--- config.mk ---
export PLATFORM = ihp-sg13g2
export DESIGN_NAME = clk_div_prog
export DESIGN_NICKNAME = d
export VERILOG_FILES = /design/src/rtl/clk_div_pkg.sv /design/src/rtl/clk_div_outgen.sv /design/src/rtl/clk_div_prog.sv
export SDC_FILE = /design/constraint.sdc
export NUM_CORES = 1
export LEC_CHECK = 0
export ABC_AREA = 1
export BUFFER_PORTS_ARGS = -buffer_cell sg13g2_buf_4
export CAP_MARGIN = 20
export CORE_MARGIN = 20
export CORE_UTILIZATION = 52
export DETAILED_ROUTE_END_ITERATION = 12
export GPL_TIMING_DRIVEN = 0
export PLACE_DENSITY = 0.78
export SYNTH_ARGS = -nofsm -noshare
export SYNTH_HDL_FRONTEND = slang
export SYNTH_SLANG_ARGS = --single-unit
--- constraint.sdc ---
create_clock -name clk_in -period 1.6 [get_ports clk_in]
set_clock_uncertainty 0.15 [all_clocks]
set_input_delay 0.24 -clock clk_in [delete_from_list [all_inputs] [get_ports clk_in]]
set_output_delay 0.24 -clock clk_in [all_outputs]
set_load 0.01 [all_outputs]
--- src/rtl/clk_div_pkg.sv ---
// clk_div_pkg: FSM states, divisor floor and phase helper shared by the clock divider
package clk_div_pkg;
  typedef enum logic {IDLE, RUN} state_t;
  localparam int DIV_MIN = 2;
  function automatic int unsigned half_lo(input int unsigned d);
    return d >> 1;
  endfunction
endpackage

--- src/rtl/clk_div_outgen.sv ---
// clk_div_outgen: merges the rising- and falling-edge phases into a 50%-duty clk_out
module clk_div_outgen #(
  parameter bit USE_BUFG = 1
) (
  input  logic clk_in,
  input  logic rstn,
  input  logic q_pos,
  input  logic odd,
  output logic clk_out
);
  logic q_neg, clk_comb;
  // half-cycle extension of the high phase, only meaningful for odd divisors
  always_ff @(negedge clk_in or negedge rstn)
    if (!rstn) q_neg <= 1'b0;
    else q_neg <= q_pos & odd;
  assign clk_comb = q_pos | q_neg;
  if (USE_BUFG) begin : g_bufg
    clk_div_bufg u_bufg (.i(clk_comb), .o(clk_out));
  end else begin : g_direct
    assign clk_out = clk_comb;
  end
endmodule

module clk_div_bufg (
  input  logic i,
  output logic o
);
  // behavioural global clock buffer; the implementation flow maps it to the vendor BUFG
  assign o = i;
endmodule

--- src/rtl/clk_div_prog.sv ---
// clk_div_prog: runtime-programmable even/odd clock divider with boundary-aligned divisor updates
module clk_div_prog
  import clk_div_pkg::*;
#(
  parameter int W        = 8,
  parameter int DIV_INIT = 4,
  parameter bit USE_BUFG = 1
) (
  input  logic         clk_in,
  input  logic         rstn,
  input  logic         en,
  input  logic [W-1:0] cfg_div,
  input  logic         cfg_valid,
  output logic         cfg_ready,
  output logic [W-1:0] div_cur,
  output logic         running,
  output logic         clk_out,
  output logic         tick_rise,
  output logic         tick_fall
);
  state_t state, state_nxt;
  logic [W-1:0] cnt, cnt_nxt, div_nxt, pend;
  logic pend_v, xfer, last, apply, q_pos, q_pos_nxt;
  assign xfer  = cfg_valid & ~pend_v;
  assign last  = cnt == div_cur - W'(1);
  assign apply = pend_v & ((state == IDLE) | last);
  always_ff @(posedge clk_in or negedge rstn)
    if (!rstn) state <= IDLE;
    else state <= state_nxt;
  // q_pos is registered from next-state values so clk_out never sees a decode glitch
  always_comb begin
    state_nxt = state == IDLE ? (en ? RUN : IDLE) : ((last & ~en) ? IDLE : RUN);
    cnt_nxt   = ((state == RUN) & ~last) ? cnt + W'(1) : '0;
    div_nxt   = apply ? pend : div_cur;
    q_pos_nxt = (state_nxt == RUN) & (cnt_nxt < W'(half_lo(32'(div_nxt))));
  end
  always_ff @(posedge clk_in or negedge rstn)
    if (!rstn) begin
      cnt     <= '0;
      div_cur <= W'(DIV_INIT);
      pend    <= '0;
      pend_v  <= 1'b0;
      q_pos   <= 1'b0;
    end else begin
      cnt     <= cnt_nxt;
      div_cur <= div_nxt;
      q_pos   <= q_pos_nxt;
      pend_v  <= xfer | (pend_v & ~apply);
      if (xfer) pend <= (cfg_div < W'(DIV_MIN)) ? W'(DIV_MIN) : cfg_div;
    end
  always_comb begin
    running   = state == RUN;
    cfg_ready = ~pend_v;
    tick_rise = running & (cnt == '0);
    tick_fall = running & (cnt == W'(half_lo(32'(div_cur))));
  end
  clk_div_outgen #(.USE_BUFG(USE_BUFG)) u_outgen (
    .clk_in (clk_in),
    .rstn   (rstn),
    .q_pos  (q_pos),
    .odd    (div_cur[0]),
    .clk_out(clk_out)
  );
endmodule

==> impl_metrics.tcl, run 1 <==
set metrics [dict create \
    status "finished, violations left" \
    failed_checks "setup timing" \
    grt_pass1_wl_um 8430 \
    grt_pass1_vias 1398 \
    clk_path_buf_depth 2 \
    die_h_um 116 \
    routed_wl_um 5420 \
    synth_flop_cell "dfrbpq_1" \
    arrival_ns 1.85 \
    holdCritPathClass "input pin to register" \
    synthesis.area_um2 2970 \
    avgSynthCellArea_um2 14.3 \
    place_congestion 0.505 \
    holdWs_ns 0.0580 \
    clock_sinks 28 \
    maxCapViolations 0 \
    path_class "register to register" \
    die_area_um2 13400 \
    timing.final.crit_period_ns 1.93 \
    synth_cells 208 \
    setup_tns_ns -1.04 \
    powerDensity_nw_per_um2 861 \
    utilization 0.719 \
    drcViolationCount 0 \
    fmax_ghz 0.519 \
    clockRootBuffer "buf_4" \
    yosys.area.top_type "dfrbpq_1" \
    power_frac_seq 0.469 \
    die_w_um 116 \
    synthesis.nets 220 \
    period_share 1.20 \
    grt_max_degree 9 \
    finalNonFillerCells 273 \
    layout.nets 284 \
    layout-drive-gt1-share 0.330 \
    first_pass_iters 4 \
    place_inst 240 \
    p_sw_frac 0.326 \
    setup_slack_ns -0.327 \
    relSlewSlack 0.912 \
    p_leak_nw 125 \
    rsz0062_at_grt "true" \
    grt_antenna_before_repair 0 \
    vias 1464 \
    ir_drop_v 0.00609 \
    post-dp-hpwl_um 3950 \
    hold_viol_final 0 \
    initial_core_util 0.549 \
    htree_levels 2 \
    p_switching_mw 1.09 \
    tapcell.inserted 0 \
    synth_top_area_frac 0.462 \
    first_iter_violations 89 \
    ys_seq_area_frac 0.462 \
    clk_pin_slew_ns 0.05 \
    p_int_mw 2.26 \
    clkPwrFrac 0.083 \
    finalSetupViolations 12 \
    ys_types 26 \
    core-area_um2 5410 \
    diodes 0 \
    final_antenna_net_count 0 \
    ios 25 \
    required_ns 1.52 \
    track_usage 0.0559 \
    tritoncts "built" \
    tightest_slew_ns 0.222 \
    fp-row-count 19 \
    wire_per_inst_um 19.8 \
    cts_buffers 5 \
    synth_warnings 1 \
    power.total_mw 3.35 \
    critical_path_peak_fanout 8 \
    combPwrFrac 0.448 \
    grt_overflow 0 \
    synth_commonest_cells "37 x inv_1, 37 x nand2_1, 28 x dfrbpq_1" \
    synth_area_leaders "dfrbpq_1 46%, nand2_1 9.0%, inv_1 6.8%" \
    clock_latency_ns 0.20 \
    port_buffers 24 \
    ys_seq_elements 28 \
    drv_slew 0 \
    critPathLaunchType "register" \
    synthToLayoutAreaGrowth_pct 31.0 \
    drv_fanout 0 \
    end_kind "register" \
    via_per_inst 5.36 \
]
state kept, by name (all words and copies together) (netlist names):
signal	count
running	1
pend	8
div_cur	8
u_outgen.q_neg	1
q_pos	1
cnt	8
pend_v	1
logic make-up after synthesis:
| family | Yosys count | synth area share |
|---|---|---|
| simple gates | 104 | 0.304 |
| mux | 4 | 0.0244 |
| buf+inv | 42 | 0.0904 |
| xor+xnor | 9 | 0.0440 |
| flops | 28 | 0.462 |
| compound gates | 21 | 0.0757 |
cell type report:
class / instances / area [µm²]
Fill cell: 244 / 1520
Buffer: 5 / 85.3
Clock buffer: 8 / 94.3
Clock inverter: 1 / 5.44
Inverter: 36 / 203
Multi-Input combinational cell: 138 / 1420
Sequential cell: 28 / 1380
Timing Repair Buffer: 57 / 708
power by group through the flow:
stage | Sequential, mW | Combinational [mW] | Clock (mW)
after floorplan | 1.54 | 0.885 | 0.00466
after global placement | 1.57 | 1.20 | 0.00466
after detailed placement | 1.58 | 1.22 | 0.00466
after CTS | 1.56 | 1.38 | 0.284
after global routing | 1.60 | 1.67 | 0.319
final | 1.57 | 1.50 | 0.278
cell usage in the layout, fill, tap and decap left out, types with 3 or more instances in the layout:
cell	n
buf_4	30
a21oi_2	3
inv_1	33
mux2_1	4
o21ai_1	8
nand2_1	27
buf_1	31
nor3_2	4
nor2_1	15
a22oi_1	5
nor2_2	14
dfrbpq_2	4
dfrbpq_1	24
nor3_1	3
nand2_2	19
a21oi_1	3
xnor2_1	7
nand2b_1	3
nand3_1	8
inv_2	4
buf_8	5
nand4_1	5
layer usage:
layer / routed length (µm) / track usage / part of all wire
Metal3: 2220 / 0.0848 / 0.41
Metal2: 2940 / 0.147 / 0.54
Metal5: 0 / 0 / 0
Metal4: 260 / 0 / 0.048
metrics by stage:
stage / area [µm²] / setup WS (ns)
after CTS: 3730 / -0.248
after detailed placement: 3380 / -0.503
final: 3890 / -0.327
after global routing: 3890 / -0.538
after floorplan: 2970 / -0.0622
after global placement: 3320 / -0.327
critical path: stages (launching register included):
cell and delay (ns):
dfrbpq_2 0.21, nor2_2 0.10, buf_1 0.10, nand4_1 0.16
nand2_1 0.07, xnor2_1 0.09, nand2_1 0.08, nor2_2 0.07
nand2_2 0.06, nand2_2 0.08, buf_8 0.10, buf_16 0.07
buf_1 0.08, nor2_2 0.04, nor2_2 0.06, nand2_2 0.06
nand2_2 0.04, nand2_2 0.05, nand2_2 0.03, nand2_2 0.05
a21oi_2 0.06
final timing paths:
path | from | end | slack [ns] | cells past startpoint
min in group asynchronous | rstn | div_cur[3] | 0.37 | 3
hold / removal | cfg_div[3] | pend[3] | 0.06 | 3
setup / recovery | div_cur[0] | q_pos | -0.33 | 20
hold reg to reg | pend[0] | div_cur[0] | 0.16 | 2
max in group asynchronous | rstn | u_outgen.q_neg | 0.04 | 3
setup reg to reg | div_cur[0] | q_pos | -0.33 | 20
timing repair:
action	4_1_cts	5_1_grt
hold buffers	0	0
resized for setup	24	20
setup endpoints to repair	15	21
setup buffers	23	6
pin swaps	13	6
No activity file was read; power rests on OpenSTA's default activity.
==> inputs of run 2 (changes only) <==
- CORE_UTILIZATION: 52 -> 53
- CTS_BUF_LIST: default -> sg13g2_buf_4
- GPL_TIMING_DRIVEN: 0 -> default
- PLACE_DENSITY: 0.78 -> 0.79
==> run 2 against run 1 <==
The flow still finishes with violations (setup timing). Worst hold slack better by 0.0058 ns. Sequential power is 3% lower. Utilization is 0.83 points higher. Register-to-register slack worse by 0.02 ns. Routed wire length is 6.4% higher. Non-clock buffer count is 19 higher. Fmax is 1.3% lower. Global-route usage is 0.59 points higher. Critical path depth is 5 lower. Final area is 0.14% lower. Cell count is 7.0% higher. Critical endpoint unchanged. Highest routed layer unchanged.
==> impl_metrics.tcl, run 2 (synthesized netlist as in run 1, its figures left out) <==
set metrics [dict create \
    metal4_length_um 159 \
    metal3_wirelength_um 2410 \
    tritoncts "built" \
    final_antenna_net_count 0 \
    grt_overflow 0 \
    rr_startpoint "div_cur[0]" \
    routed_wl_um 5770 \
    wire_per_inst_um 19.7 \
    hold_viol_final 0 \
    p_leak_nw 118 \
    multi_input_area_um2 1380 \
    rsz0062_at_grt "true" \
    period_share 1.22 \
    cpPeakStageDelay_ns 0.20 \
    grt_antenna_before_repair 0 \
    end_kind "register" \
    tapcell.inserted 0 \
    cp_common_cell "nand2_2" \
    arrival_ns 1.88 \
    cp_slowest_cell "dfrbpq_2" \
    diodes 0 \
    drv_slew 0 \
    path_cells "nor2_2 -> buf_1 -> nand4_1 -> nand2_1 -> nand2_2 -> xnor2_1 -> nor2_2 -> nand2_2 -> nand2_2 -> nand2_2 -> buf_8 -> o21ai_1 -> inv_1 -> a22oi_1 -> a21oi_2" \
    clk_pin_slew_ns 0.05 \
    crit_start "div_cur[0]" \
    mostFrequentLayoutCells "48 x buf_1, 37 x inv_1, 32 x nand2_1" \
    track_usage 0.0618 \
    grt_pass1_wl_um 8950 \
    place_inst 273 \
    layout_commonest_cell "buf_1" \
    synthToLayoutAreaGrowth_pct 30.8 \
    grt_max_degree 9 \
    required_ns 1.52 \
    drcViolationCount 0 \
    pre_cts_slack_ns -0.244 \
    first_pass_iters 4 \
    fmax_ghz 0.512 \
    tightest_slew_ns 0.287 \
    setup_slack_ns -0.351 \
    reg_top3 "cnt x8, div_cur x8, pend x8" \
    finalNonFillerCells 292 \
    path_delay_family "simple AND/OR/NAND/NOR gates" \
    utilization 0.727 \
    initial_core_util 0.556 \
    layout-drive-gt1-share 0.260 \
    clock_sinks 28 \
    layout.nets 303 \
    crit_buf_inv 3 \
    via_per_inst 5.29 \
    finalSetupViolations 7 \
    cts_buffers 5 \
    ir_drop_v 0.00901 \
    relSlewSlack 0.885 \
    ff_latch_area_um2 1380 \
    path_class "register to register" \
    drv_fanout 0 \
    fin_area_um2 3890 \
    failed_checks "setup timing" \
    clock_latency_ns 0.20 \
    critical_path_peak_fanout 7 \
    critPathLaunchType "register" \
    port_buffers 24 \
    holdCritPathClass "input pin to register" \
    power.total_mw 3.39 \
    die_h_um 115 \
    first_iter_violations 91 \
    htree_levels 2 \
    timing.final.crit_period_ns 1.95 \
    status "finished, violations left" \
    die_area_um2 13200 \
    clk_path_buf_depth 2 \
    fp-row-count 19 \
    min_from "cfg_div[2]" \
    ios 25 \
    placement.cell_area_um2 3590 \
    core-area_um2 5340 \
    clockRootBuffer "buf_4" \
    powerDensity_nw_per_um2 873 \
    post-dp-hpwl_um 4360 \
    wl_metal2_um 3200 \
    grt_pass1_vias 1511 \
    fill_cells 253 \
    place_congestion 0.495 \
    vias 1544 \
    die_w_um 115 \
    maxCapViolations 0 \
]
[run 2: cell types whose count changed in the layout (fill, tap and decap cells not counted), moves of 4 or more]
cell,before,now
buf_1,31,48
nor2_2,14,9
nand2_1,27,32
nand2_2,19,14
inv_1,33,37
nor2_1,15,20
[run 2: layout make-up]
| cell class | instances | area share |
|---|---|---|
| sequential | 28 | 0.354 |
| inverter | 36 | 0.0518 |
| clock inverter | 4 | 0.00560 |
| timing repair buffer | 81 | 0.214 |
| clock buffer | 5 | 0.0187 |
| multi-input combinational | 138 | 0.355 |
[run 2: worst paths after layout]
| check | to | slack, ns | cells after the start |
|---|---|---|---|
| hold reg to reg | pend[2] | 0.16 | 2 |
| hold / removal | pend[2] | 0.06 | 3 |
| max in group asynchronous | u_outgen.q_neg | 0.37 | 1 |
| setup / recovery | q_pos | -0.35 | 15 |
| min in group asynchronous | div_cur[6] | 0.10 | 1 |
| setup reg to reg | q_pos | -0.35 | 15 |
[run 2: metal layers]
layer | part of all wire | GRT usage | vias up
Metal1 | - | - | 844
Metal2 | 0.55 | 0.156 | 664
Metal3 | 0.42 | 0.0970 | 36
Metal4 | 0.028 | 0.00186 | 0
Metal5 | 0 | 0 | -
[run 2: repair_timing]
| action | 4_1_cts | 5_1_grt |
|---|---|---|
| endpoints found under the setup margin | 7 | 20 |
| hold buffers | 0 | 0 |
| setup buffers | 6 | 6 |
| pin swaps | 11 | 13 |
| resized for setup | 11 | 14 |
[run 2: tightest hold or removal path: cells and delay by family]
family	cells	cell delay (ns)
AO/OA/AOI/OAI	1	0.04
buffers and inverters	1	0.06
AND/OR/NAND/NOR	1	0.04
[run 2: where the power goes]
part,switching [mW],total (mW),internal (mW)
Clock,0.148,0.272,0.123
Combinational,0.857,1.59,0.737
Sequential,0.144,1.53,1.38
Total,1.15,3.39,2.24
[run 2: through the flow]
stage / hold slack (ns) / setup TNS, ns
after floorplan: 0.129 / -0.0622
after CTS: 0.0601 / -0.657
after global placement: 0.140 / -0.213
after global routing: 0.0685 / -2.36
final: 0.0638 / -1.09
after detailed placement: 0.145 / -0.536
==> inputs of run 3 (changes only) <==
- CORE_UTILIZATION: 53 -> 63
- PLACE_DENSITY: 0.79 -> 0.88
- clock period: 1.6 -> 2.3 ns (I/O delays scaled with it)
==> run 3 against run 2 <==
The run now ends clean. First-iteration DRC count increased by 26%. Routed wire length decreased by 14%. Register-to-register slack improved by 0.59 ns. Combinational power decreased by 47%. Sequential cell count unchanged. Largest power group is now registers. Final area decreased by 13%. Global-route usage increased by 0.053 points. Highest routed layer unchanged. Utilization increased by 4.3 points. Setup slack improved by 0.47 ns. Total power decreased by 37%. Count of clock-buffer cells in the layout unchanged. Sequential share of layout area increased by 5.2 points.
==> impl_metrics.tcl, run 3 (synthesized netlist as in run 1, its figures left out) <==
set metrics [dict create \
    status "finished clean" \
    initial_core_util 0.678 \
    min_from "pend[2]" \
    wl_metal2_um 2690 \
    fill_cells 198 \
    rsz0062_at_grt "false" \
    grt_pass1_wl_um 8270 \
    clockRootBuffer "buf_4" \
    ir_drop_v 0.00658 \
    end_kind "primary output" \
    reg2reg_depth 17 \
    track_usage 0.0624 \
    setup_tns_ns 0 \
    vias 1414 \
    crit_cells 2 \
    clock_latency_ns 0.20 \
    relSlewSlack 0.898 \
    cp_slowest_cell "dfrbpq_1" \
    core-area_um2 4380 \
    p_leak_nw 84.0 \
    ff2ff_setup_slack_ns 0.24 \
    holdWs_ns 0.157 \
    cts_resized 0 \
    layout.nets 252 \
    path_cells "or2_1 -> buf_4" \
    rr_startpoint "div_cur[0]" \
    clk_pin_slew_ns 0.05 \
    crit_buf_inv 1 \
    layout_commonest_cell "inv_1" \
    fp-row-count 17 \
    cts_buffers 5 \
    diodes 0 \
    grt_antenna_before_repair 0 \
    first_pass_iters 4 \
    grt_overflow 0 \
    arrival_ns 1.69 \
    first_iter_violations 115 \
    pre_cts_slack_ns 0.266 \
    placement.cell_area_um2 3290 \
    metal4_length_um 168 \
    post-dp-hpwl_um 4090 \
    mostFrequentLayoutCells "38 x inv_1, 37 x nand2_1, 29 x buf_4" \
    crit_start "u_outgen.q_neg" \
    tightest_slew_ns 0.256 \
    routed_wl_um 4970 \
    holdCritPathClass "register to register" \
    tapcell.inserted 0 \
    hold_viol_final 0 \
    grt_max_degree 9 \
    reg_top3 "cnt x8, div_cur x8, pend x8" \
    setup_slack_ns 0.114 \
    die_h_um 109 \
    place_congestion 0.515 \
    final_antenna_net_count 0 \
    die_area_um2 11800 \
    fin_area_um2 3370 \
    hold_buffers 0 \
    htree_levels 2 \
    drv_slew 0 \
    port_buffers 24 \
    metal3_wirelength_um 2110 \
    finalSetupViolations 0 \
    critical_path_peak_fanout 1 \
    required_ns 1.80 \
    die_w_um 109 \
    clock_sinks 28 \
    r2r_end "q_pos" \
    layout-drive-gt1-share 0.213 \
    hold-path-cell-count 2 \
    tritoncts "built" \
    path_delay_family "flip-flops" \
    cts_setup_buffers 0 \
    via_per_inst 5.92 \
    crit_end "clk_out" \
    grt_pass1_vias 1418 \
    maxCapViolations 0 \
    drcViolationCount 0 \
    drv_fanout 0 \
    powerDensity_nw_per_um2 629 \
    cpPeakStageDelay_ns 0.17 \
    clk_path_buf_depth 2 \
    critPathLaunchType "register" \
    path_class "register to primary output" \
    synthToLayoutAreaGrowth_pct 13.6 \
    wire_per_inst_um 20.8 \
    ios 25 \
]
## run 3: changes by cell type in the layout (fill, tap and decap cells not counted), moves of 3 or more
cell,delta
buf_1,-42
nand2_1,+5
nand2_2,-5
buf_2,-4
buf_8,-3
dfrbpq_1,+3
dfrbpq_2,-3
inv_2,-3
## run 3: layout make-up
type	count	area, µm²	share of cell area
clock buffer	5	72.6	0.0215
clock inverter	2	10.9	0.00323
inverter	36	196	0.0581
multi-input combinational	138	1330	0.394
sequential	28	1370	0.407
timing repair buffer	30	392	0.116
## run 3: power by group
group / internal [mW] / switching [mW]
Combinational: 0.383 / 0.457
Sequential: 0.960 / 0.144
Clock: 0.0830 / 0.0964
## run 3: worst min path at each step
stage,to
finish,pend[2]
global route,pend[2]
CTS,pend[2]
detailed placement,pend[2]
global placement,pend[1]
floorplan,pend[1]
## run 3: stage by stage
| stage | instances | utilization | total power, mW |
|---|---|---|---|
| 2_1_floorplan | 208 | - | 1.69 |
| 3_3_place_gp | 233 | 0.752 | 1.91 |
| 3_5_place_dp | 233 | 0.752 | 1.95 |
| 4_1_cts | 239 | 0.770 | 2.12 |
| 5_1_grt | 239 | 0.770 | 2.26 |
| 6_report | 239 | 0.770 | 2.12 |
## run 3: worst register-to-register path, stage delays in order, from the launching register on
cell,delay [ns]
dfrbpq_1,0.24
nor2_2,0.11
nand3_1,0.18
nor2_2,0.09
nand2_2,0.08
nand2_1,0.05
xnor2_1,0.09
nor2_1,0.06
nand2_2,0.03
nand2_2,0.13
nand2_2,0.11
buf_1,0.19
nor2_2,0.08
a21oi_2,0.08
nor2_1,0.05
a21oi_1,0.09
nand2_2,0.07
a21oi_2,0.06
## run 3: metal layers
metal   track usage  up-vias  share of wire
Metal5            0        -              0
Metal4            0        0          0.034
Metal3       0.0941       40           0.42
Metal2        0.165      632           0.54
Metal1            -      742              -
